===== src/rtl/moore_event_counter.sv =====
// moore_event_counter
//   Multi-channel Moore event counter. Each channel steps through states
//   S0..S(MODULUS-1) once per qualified event and wraps back to S0. An event
//   is either the input level (edge_mode=0) or its rising edge (edge_mode=1).
//
// Ports
//   clk        rising-edge clock
//   rst        asynchronous, active-high reset
//   en         global count enable (0 = every channel holds)
//   clr        synchronous clear of every channel to S0, beats en
//   edge_mode  0 = level events, 1 = rising-edge events
//   x          per-channel event inputs
//   y          Moore terminal flag, high while channel sits in S(MODULUS-1)
//   wrap       one-cycle pulse after a channel wrapped S(MODULUS-1) -> S0
//   count      per-channel state index, channel i at [i*CW +: CW]
module moore_event_counter #(
  parameter int CHANNELS = 4,
  parameter int MODULUS  = 4
) (
  input  logic                                                   clk,
  input  logic                                                   rst,
  input  logic                                                   en,
  input  logic                                                   clr,
  input  logic                                                   edge_mode,
  input  logic [CHANNELS-1:0]                                    x,
  output logic [CHANNELS-1:0]                                    y,
  output logic [CHANNELS-1:0]                                    wrap,
  output logic [CHANNELS*((MODULUS <= 2) ? 1 : $clog2(MODULUS))-1:0] count
);

  localparam int CW = (MODULUS <= 2) ? 1 : $clog2(MODULUS);
  localparam logic [CW-1:0] LAST = CW'(MODULUS - 1);

  logic [CW-1:0]       state_p0 [CHANNELS];
  logic [CW-1:0]       nxt_state [CHANNELS];
  logic [CHANNELS-1:0] nxt_wrap;
  logic [CHANNELS-1:0] nxt_y;
  logic [CHANNELS-1:0] x_d;
  logic [CHANNELS-1:0] ev;
  logic [CHANNELS-1:0] y_p0;
  logic [CHANNELS-1:0] wrap_p0;

  // Returns {wrap, next_state} for one channel. Codes above LAST only exist
  // when MODULUS is not a power of two; they fall back to S0 silently.
  function automatic logic [CW:0] step(input logic [CW-1:0] s, input logic ev_on);
    if (s > LAST)  return {1'b0, {CW{1'b0}}};
    if (!ev_on)    return {1'b0, s};
    if (s == LAST) return {1'b1, {CW{1'b0}}};
    return {1'b0, s + CW'(1)};
  endfunction

  // x_d always tracks x, so switching edge_mode or re-enabling never
  // manufactures a stale rising edge.
  always_comb begin
    ev = '0;
    if (en) ev = edge_mode ? (x & ~x_d) : x;
  end

  always_comb begin
    nxt_wrap = '0;
    nxt_y    = '0;
    for (int i = 0; i < CHANNELS; i++) begin
      nxt_state[i] = '0;
      if (!clr) {nxt_wrap[i], nxt_state[i]} = step(state_p0[i], ev[i]);
      nxt_y[i] = (nxt_state[i] == LAST);
    end
  end

  // ---- state register stage: outputs are registered with the state ----
  always_ff @(posedge clk or posedge rst) begin
    if (rst) begin
      x_d     <= '0;
      y_p0    <= '0;
      wrap_p0 <= '0;
      for (int i = 0; i < CHANNELS; i++) state_p0[i] <= '0;
    end else begin
      x_d     <= x;
      y_p0    <= nxt_y;
      wrap_p0 <= nxt_wrap;
      for (int i = 0; i < CHANNELS; i++) state_p0[i] <= nxt_state[i];
    end
  end

  assign y    = y_p0;
  assign wrap = wrap_p0;

  for (genvar g = 0; g < CHANNELS; g++) begin : g_count
    assign count[g*CW +: CW] = state_p0[g];
  end

endmodule


===== config.mk =====
export PLATFORM = asap7
export DESIGN_NAME = moore_event_counter
export DESIGN_NICKNAME = d
export VERILOG_FILES = /design/src/rtl/moore_event_counter.sv
export SDC_FILE = /design/constraint.sdc
export NUM_CORES = 1
export LEC_CHECK = 0
export ABC_AREA = 1
export BUFFER_PORTS_ARGS = -buffer_cell BUFx3_ASAP7_75t_R
export CAP_MARGIN = 20
export CELL_PAD_IN_SITES_DETAIL_PLACEMENT = 0
export CELL_PAD_IN_SITES_GLOBAL_PLACEMENT = 1
export CORE_ASPECT_RATIO = 1.5
export CORE_MARGIN = 2.5
export CORE_UTILIZATION = 40
export CORNER = TC
export CTS_BUF_LIST = BUFx16f_ASAP7_75t_R
export CTS_CLUSTER_SIZE = 40
export DETAILED_ROUTE_END_ITERATION = 6
export PLACE_DENSITY_LB_ADDON = 0.15
export SYNTH_ARGS = -nofsm -noshare
export SYNTH_HDL_FRONTEND = slang
export SYNTH_SLANG_ARGS = --single-unit

===== constraint.sdc =====
# times in ps, capacitances in fF
create_clock -name clk -period 290 [get_ports clk]
set_input_delay 43.5 -clock clk [delete_from_list [all_inputs] [get_ports clk]]
set_output_delay 43.5 -clock clk [all_outputs]
set_load 1 [all_outputs]

==> results.py, run 1 <==
metrics = {
    "worst_setup_path": {
        "path_cells": "INVx1 > BUFx3",
        "crit_fanout": 3,
        "critPathSlowestCell": "DFFASRHQNx1",
        "critPathArrivalTime_ps": 162,
        "startpoint_type": "register",
        "setup.worst_path.class": "reg -> out",
        "required_ps": 247,
        "cp_slowest_stage_delay_ps": 72,
        "end_kind": "output pin",
    },
    "floorplanning": {
        "ioPinCount": 25,
        "start_util_pct": 42.6,
        "die_area_um2": 128,
        "die_y_um": 12.7,
        "core_um2": 37.0,
        "dieWidth_um": 10.1,
        "fp-row-count": 27,
    },
    "placement": {
        "place_hpwl_um": 231,
        "place_congestion": 0.470,
        "portBuffers": 24,
        "placed_cell_area_um2": 20.2,
    },
    "clocking": {
        "htree_levels": 1,
        "post-cts-setup-buffers": 0,
        "clk_path_buf_depth": 2,
        "path_clk_slew_ps": 11,
        "cts_resized": 0,
        "root_buffer": "BUFx16f",
        "cts_sinks": 20,
        "cts_tree": "built",
        "cts-buffers-inserted": 3,
        "insertion_delay_ps": 36,
        "cts.hold.buffers_added": 0,
    },
    "layout": {
        "syn2layout_area_growth_pct": 34.5,
        "drive_gt1_share_pct": 38.8,
        "antennaDiodeCount": 0,
        "seqCellArea_um2": 7.58,
        "num-nets-final": 149,
        "multi_input_area_um2": 7.06,
        "num-fill-cells": 206,
        "design_area_um2": 21.2,
    },
    "outcome": {
        "outcome": "finished, final reports clean",
    },
    "sta": {
        "finalSetupTns_ps": 0,
        "worst_slew_pin_slew_ps": 171,
        "min_period_ps": 205,
        "holdWs_ps": 10.3,
        "hold_viol": 0,
        "slew_headroom_pct": 46.7,
        "fin_skew_ps": 1.21,
        "period_share_pct": 70.7,
        "max_clock_freq_ghz": 4.87,
        "rsz0062_at_grt": "false",
        "maxSlewViolCount": 0,
        "setup_violations": 0,
    },
    "routing": {
        "wl_m3_um": 136,
        "drc": 0,
        "avgViaCountPerCell": 4.47,
        "vias": 863,
        "ant_nets": 0,
        "wl_m2_um": 91,
        "m4_length_um": 34,
        "wirelength_um": 268,
        "drt_iter0_markers": 10,
        "drt-pass1-iter-count": 2,
        "wl_per_cell_um": 1.39,
    },
    "power_and_ir_drop": {
        "p_leak_nw": 14.7,
        "ir_worst_vdd_mv": 4.97,
        "p_per_area_nw_per_um2": 9000,
    },
    "logic_synthesis": {
        "ys_seq_elements": 20,
        "netlist_area_um2": 15.8,
        "synth_warnings": 1,
        "avgSynthCellArea_um2": 0.169,
        "syn_inst": 93,
        "ys_seq_area_share_pct": 48.1,
        "ys_types": 16,
    },
    "global_route": {
        "grt.overflow.total": 0,
        "grt_usage_pct": 2.78,
        "grt_pass1_vias": 884,
        "grt_max_degree": 21,
        "grt_pass1_wl_um": 449,
    },
    "job": {
        "max-cap-violations": 0,
    },
    "worst_hold_path": {
        "hold_class": "in -> reg",
    },
}
-- path summary, 6_finish.rpt --
path,cells after the start,slack [ps],start,endpoint
worst max-delay path,2,85,count[7]$_DFF_PP0_,count[7]
worst min-delay path,1,10,x[0],x_d[0]$_DFF_PP0_
worst max register to register,3,119,count[0]$_DFF_PP0_,count[1]$_DFF_PP0_
worst min register to register,1,69,count[1]$_DFF_PP0_,y[0]$_DFF_PP0_
max in group asynchronous,2,213,rst,y[2]$_DFF_PP0_
min in group asynchronous,2,43,rst,wrap[3]$_DFF_PP0_
-- cells in the final DEF (no fill, tap or decap) --
cell type and count:
XOR2x2 4, NAND2x1 4, NAND2x2 8, OAI21x1 8, DFFASRHQNx1 20, INVx5 1
INVx8 1, INVx1 17, NOR3x1 4, AND3x2 4, BUFx3 24, BUFx16f 3
INVx2 1, TIEHIx1 20, NOR3x2 4, NOR2x2 4, NOR2x1 8, AOI21x1 4
-- area by class of cell --
type                            count  area share, %
Clock buffer                        3           4.54
Clock inverter                      1          0.275
Inverter                           19           4.68
Multi-Input combinational cell     52           33.3
Sequential cell                    20           35.8
Tap cell                           54           7.43
Tie cell                           20           4.13
Timing Repair Buffer               24           9.90
-- cells by family (layout without fill, tap and decap cells) --
kind of cell / after synthesis / in the layout / synth area share, %
compound gates: 12 / 12 / 8.88
xor+xnor: 4 / 4 / 4.07
buf+inv: 20 / 47 / 6.85
flops: 20 / 20 / 48.1
other cells: 1 / 20 / 0.278
simple gates: 36 / 36 / 31.8
-- metal layers --
metal / vias to the layer above / GRT usage (%) / share of wire, %
M1: 349 / - / -
M2: 463 / 5.47 / 34
M3: 41 / 5.41 / 51
M4: 10 / 1.89 / 13
M5: 0 / 0.805 / 1.9
M6: 0 / 0 / 0
M7: - / 0 / 0
-- state kept, by name (all words and copies together), names as in the netlist --
signal,cells
x_d,4
wrap,4
count,8
y,4
-- power by group --
part / leakage (nW) / total [mW] / switching (mW) / internal [mW]
Sequential: 3.02 / 0.0576 / 0.00384 / 0.0537
Clock: 1.59 / 0.104 / 0.0317 / 0.0725
Combinational: 10.1 / 0.0290 / 0.0184 / 0.0106
Total: 14.7 / 0.191 / 0.0540 / 0.137
-- stage by stage --
step	setup WS, ps	power (mW)	std cells	utilization, %
floorplan	121	0.0796	112	-
finish	84.8	0.191	193	57.3
CTS	85.2	0.192	193	57.3
global placement	116	0.0876	189	54.5
global route	81.1	0.196	193	57.3
detailed placement	115	0.0879	189	54.5
-- synth_stat cells --
cell / count / area (um2)
NOR3x1: 4 / 0.642
DFFASRHQNx1: 20 / 7.58
BUFx3: 1 / 0.0875
XOR2x2: 4 / 0.642
TIEHIx1: 1 / 0.0437
NAND2x1: 4 / 0.350
NOR3x2: 4 / 1.17
INVx5: 1 / 0.102
NAND2x2: 8 / 1.17
OAI21x1: 8 / 0.933
NOR2x1: 8 / 0.700
NOR2x2: 4 / 0.583
INVx8: 1 / 0.146
AOI21x1: 4 / 0.467
AND3x2: 4 / 0.408
INVx1: 17 / 0.744
-- worst max-delay path: cells and delay by family (launching register included) --
| kind | cells | cell delay [ps] |
|---|---|---|
| flip-flops | 1 | 72 |
| buffers and inverters | 2 | 52 |
Power figures use the tool's default switching activity.
==> inputs of run 2 (changes only) <==
Clock period 290 ps to 210 ps, I/O delays scaled along.
==> run 2 against run 1 <==
Setup slack worse by 66 ps. Global-route usage is 0.16 points higher. Critical path depth stayed put. Critical endpoint unchanged.
==> results.py, run 2 (same netlist as run 1, synthesis figures left out) <==
metrics = {
    "outcome": {
        "outcome": "finished, final reports clean",
    },
    "floorplanning": {
        "ioPinCount": 25,
        "die_y_um": 12.7,
        "fp-row-count": 27,
        "core_um2": 37.0,
        "dieWidth_um": 10.1,
        "die_area_um2": 128,
        "start_util_pct": 42.6,
    },
    "sta": {
        "slew_headroom_pct": 79.5,
        "min_period_ps": 191,
        "setup_violations": 0,
        "worst_slew_pin_slew_ps": 65.5,
        "fin_skew_ps": 0.430,
        "finalSetupTns_ps": 0,
        "hold_viol": 0,
        "holdWs_ps": 16.0,
        "rsz0062_at_grt": "false",
        "max_clock_freq_ghz": 5.23,
        "period_share_pct": 91.1,
        "maxSlewViolCount": 0,
    },
    "clocking": {
        "insertion_delay_ps": 36,
        "clk_path_buf_depth": 2,
        "root_buffer": "BUFx16f",
        "path_clk_slew_ps": 10,
        "cts_tree": "built",
        "htree_levels": 1,
        "cts-buffers-inserted": 3,
        "cts_sinks": 20,
    },
    "global_route": {
        "grt.overflow.total": 0,
        "grt_max_degree": 21,
        "grt_usage_pct": 2.94,
        "grt_pass1_wl_um": 470,
        "grt_pass1_vias": 936,
    },
    "worst_setup_path": {
        "r2r_end": "count[1]$_DFF_PP0_",
        "required_ps": 179,
        "reg2reg_from": "count[0]$_DFF_PP0_",
        "regToRegSetupSlack_ps": 39,
        "startpoint_type": "register",
        "end_kind": "output pin",
        "critPathArrivalTime_ps": 160,
        "setup.worst_path.class": "reg -> out",
        "crit_fanout": 3,
        "r2r_cells": 3,
    },
    "layout": {
        "num-nets-final": 154,
        "layoutNonFillerInstCount": 197,
        "antennaDiodeCount": 0,
        "syn2layout_area_growth_pct": 36.5,
        "drive_gt1_share_pct": 40.6,
        "largest_register_ffs": 8,
        "layout_commonest_cell": "BUFx3",
        "final_util_pct": 58.2,
        "layout_common_cells": "BUFx3, DFFASRHQNx1, TIEHIx1, INVx1",
    },
    "placement": {
        "dp_cells": 190,
        "portBuffers": 24,
        "place_congestion": 0.474,
        "place_hpwl_um": 231,
    },
    "routing": {
        "vias": 879,
        "drt-pass1-iter-count": 2,
        "wl_m3_um": 145,
        "route.top_layer_used": "M5",
        "ant_nets": 0,
        "avgViaCountPerCell": 4.46,
        "drc": 0,
        "wl_per_cell_um": 1.42,
        "drt_iter0_markers": 30,
        "wl_m2_um": 87,
        "m4_length_um": 37,
        "wirelength_um": 279,
    },
    "power_and_ir_drop": {
        "ir_worst_vdd_mv": 6.28,
        "p_leak_nw": 15.0,
        "p_per_area_nw_per_um2": 12100,
        "finalPower_mw": 0.261,
    },
    "worst_hold_path": {
        "hold_class": "in -> reg",
        "min-delay-start": "x[1]",
        "min_path_cells": 2,
        "holdPathEnd": "x_d[1]$_DFF_PP0_",
    },
    "job": {
        "max-cap-violations": 0,
    },
}
run 2: stage by stage:
step	cell area (um2)	setup slack, ps
after floorplan	16.6	40.5
after global placement	20.3	36.7
after detailed placement	20.3	32.6
after CTS	21.5	17.3
after global routing	21.5	12.3
final	21.5	18.8
run 2: where the power goes:
part	switching [mW]	internal, mW
sequential	0.00531	0.0742
combinational	0.0259	0.0159
clock	0.0409	0.0989
total	0.0721	0.189
run 2: layout make-up:
class	instances	area [um2]
Tap cell	54	1.57
Inverter	19	0.991
Multi-Input combinational cell	52	7.06
Sequential cell	20	7.58
Timing Repair Buffer	29	2.48
Clock buffer	3	0.962
Tie cell	20	0.875
Fill cell	197	15.5
run 2: routing by layer:
layer,track usage [%],vias up
M3,5.87,39
M4,1.98,12
M6,0,0
M1,-,358
M7,0,-
M2,5.36,470
M5,1.11,0
run 2: worst max-delay path, stage by stage (launching register included):
cell and delay [ps]:
DFFASRHQNx1 72, INVx1 28, BUFx3 24
run 2: what timing repair did:
action                    in CTS  in global routing
gates resized for setup        0                  0
setup buffers                  0                  0
hold endpoints to repair       4                  0
hold buffers                   4                  0
run 2: how the worst max path moves through the flow:
stage                  startpoint  slack (ps)                  to
2_1_floorplan  count[0]$_DFF_PP0_          41  count[1]$_DFF_PP0_
3_3_place_gp   count[0]$_DFF_PP0_          37  count[1]$_DFF_PP0_
3_5_place_dp   count[6]$_DFF_PP0_          33  count[7]$_DFF_PP0_
4_1_cts        count[7]$_DFF_PP0_          17            count[7]
5_1_grt        count[7]$_DFF_PP0_          12            count[7]
6_report       count[7]$_DFF_PP0_          19            count[7]
==> inputs of run 3 (changes only) <==
--- a/config.mk
+++ b/config.mk
@@ -7,5 +7,4 @@
 export LEC_CHECK = 0
 export ABC_AREA = 1
-export BUFFER_PORTS_ARGS = -buffer_cell BUFx3_ASAP7_75t_R
 export CAP_MARGIN = 20
 export CELL_PAD_IN_SITES_DETAIL_PLACEMENT = 0
@@ -18,4 +17,5 @@
 export CTS_CLUSTER_SIZE = 40
 export DETAILED_ROUTE_END_ITERATION = 6
+export DONT_BUFFER_PORTS = 1
 export PLACE_DENSITY_LB_ADDON = 0.15
 export SYNTH_ARGS = -nofsm -noshare
==> constraint.sdc (replaced) <==
# times in ps, capacitances in fF
create_clock -name clk -period 210 [get_ports clk]
set_input_delay 0 -clock clk [delete_from_list [all_inputs] [get_ports clk]]
set_output_delay 0 -clock clk [all_outputs]
set_load 1 [all_outputs]
==> run 3 against run 2 <==
Setup slack improved by 2.3 ps. First-iteration DRC count fell by 40%. Routed wire length fell by 2.9%. Sequential share of layout area rose by 1.5 points. Combinational power fell by 6.2%. Clock skew rose by 0.51 ps. Highest routed layer unchanged.
==> results.py, run 3 (same netlist as run 1, synthesis figures left out) <==
metrics = {
    "outcome": {
        "outcome": "finished, final reports clean",
    },
    "routing": {
        "ant_nets": 0,
        "wl_per_cell_um": 1.43,
        "drt-pass1-iter-count": 3,
        "vias": 873,
        "drt_iter0_markers": 18,
        "avgViaCountPerCell": 4.59,
        "drc": 0,
        "wirelength_um": 271,
    },
    "worst_setup_path": {
        "required_ps": 230,
        "path_delay_family": "flip-flops",
        "critPathArrivalTime_ps": 209,
        "crit_end": "count[7]$_DFF_PP0_",
        "cp_num_buf_inv": 1,
        "cp_slowest_stage_delay_ps": 83,
        "startpoint_type": "register",
        "critPathSlowestCell": "DFFASRHQNx1",
        "end_kind": "register",
        "path_cells": "XOR2x2 > NAND2x1 > AOI21x1 > BUFx2",
        "reg2reg_from": "count[6]$_DFF_PP0_",
        "crit_fanout": 4,
        "worst-path-stages": 4,
        "crit_start": "count[6]$_DFF_PP0_",
        "regToRegSetupSlack_ps": 21,
        "r2r_end": "count[7]$_DFF_PP0_",
        "r2r_cells": 4,
        "setup.worst_path.class": "reg -> reg",
    },
    "floorplanning": {
        "fp-row-count": 27,
        "core_um2": 37.0,
        "ioPinCount": 25,
        "dieWidth_um": 10.1,
        "die_area_um2": 128,
        "die_y_um": 12.7,
        "start_util_pct": 42.6,
    },
    "sta": {
        "fin_skew_ps": 0.941,
        "min_period_ps": 189,
        "max_clock_freq_ghz": 5.29,
        "setup_violations": 0,
        "worst_slew_pin_slew_ps": 165,
        "rsz0062_at_grt": "false",
        "period_share_pct": 90.0,
        "maxSlewViolCount": 0,
        "finalSetupTns_ps": 0,
        "hold_viol": 0,
        "slew_headroom_pct": 48.3,
    },
    "clocking": {
        "cts_sinks": 20,
        "cts_resized": 0,
        "cts_tree": "built",
        "insertion_delay_ps": 36,
        "clk_path_buf_depth": 2,
        "htree_levels": 1,
        "post-cts-setup-buffers": 0,
        "path_clk_slew_ps": 11,
        "cts-buffers-inserted": 3,
        "root_buffer": "BUFx16f",
        "cts.hold.buffers_added": 21,
    },
    "placement": {
        "placed_cell_area_um2": 18.1,
        "portBuffers": 0,
        "dp_cells": 165,
        "place_hpwl_um": 216,
        "place_congestion": 0.468,
    },
    "global_route": {
        "grt_pass1_vias": 910,
        "grt_usage_pct": 2.76,
        "grt.overflow.total": 0,
        "grt_max_degree": 21,
        "grt_pass1_wl_um": 449,
    },
    "layout": {
        "multi_input_area_um2": 7.06,
        "antennaDiodeCount": 0,
        "syn2layout_area_growth_pct": 30.9,
        "num-nets-final": 146,
        "design_area_um2": 20.6,
        "drive_gt1_share_pct": 37.5,
        "layoutNonFillerInstCount": 190,
        "layout_common_cells": "BUFx2, DFFASRHQNx1, TIEHIx1, INVx1",
        "seqCellArea_um2": 7.58,
        "largest_register_ffs": 8,
        "num-fill-cells": 198,
        "layout_commonest_cell": "BUFx2",
    },
    "worst_hold_path": {
        "hold_class": "in -> reg",
    },
    "power_and_ir_drop": {
        "p_leak_nw": 12.6,
        "ir_worst_vdd_mv": 5.95,
        "p_per_area_nw_per_um2": 12700,
    },
    "job": {
        "max-cap-violations": 0,
    },
}
## run 3: worst min-delay path, stage by stage
cell	delay (ps)
BUFx2	15
BUFx2	19
BUFx2	18
## run 3: layer usage
layer	vias up	routed length [um]	track usage, %	part of all wire, %
M7	-	0	0	0
M6	0	0	0	0
M5	0	8	0.898	3.0
M4	12	36	2.11	13
M3	42	132	5.57	49
M2	476	93	4.89	34
M1	343	-	-	-
## run 3: final cells by class
cell class	instances	area share, %
Multi-Input combinational cell	52	34.2
Tap cell	54	7.63
Tie cell	20	4.24
Sequential cell	20	36.7
Inverter	19	4.81
Clock inverter	1	0.283
Timing Repair Buffer	21	7.42
Clock buffer	3	4.66
## run 3: power breakdown
part	total (mW)	switching [mW]	internal, mW
registers	0.0795	0.00528	0.0742
clock network	0.144	0.0439	0.100
logic	0.0392	0.0256	0.0136
## run 3: worst min path at each step
| stage | start | endpoint | depth (start not counted) |
|---|---|---|---|
| after detailed placement | x[1] | x_d[1]$_DFF_PP0_ | 0 |
| final | x[0] | x_d[0]$_DFF_PP0_ | 3 |
| after CTS | x[1] | x_d[1]$_DFF_PP0_ | 3 |
| after global routing | x[0] | x_d[0]$_DFF_PP0_ | 3 |
| after global placement | x[0] | x_d[0]$_DFF_PP0_ | 0 |
| after floorplan | x[0] | x_d[0]$_DFF_PP0_ | 0 |
## run 3: through the flow
step | setup slack (ps) | utilization, % | total power [mW] | hold WS [ps]
after floorplan | 40.5 | - | 0.110 | -10.4
after global placement | 39.4 | 48.9 | 0.111 | -10.2
after detailed placement | 39.6 | 48.9 | 0.111 | -10.2
after CTS | 22.1 | 55.8 | 0.266 | 3.02
after global routing | 17.0 | 55.8 | 0.272 | 3.02
final | 21.0 | 55.8 | 0.263 | 3.28
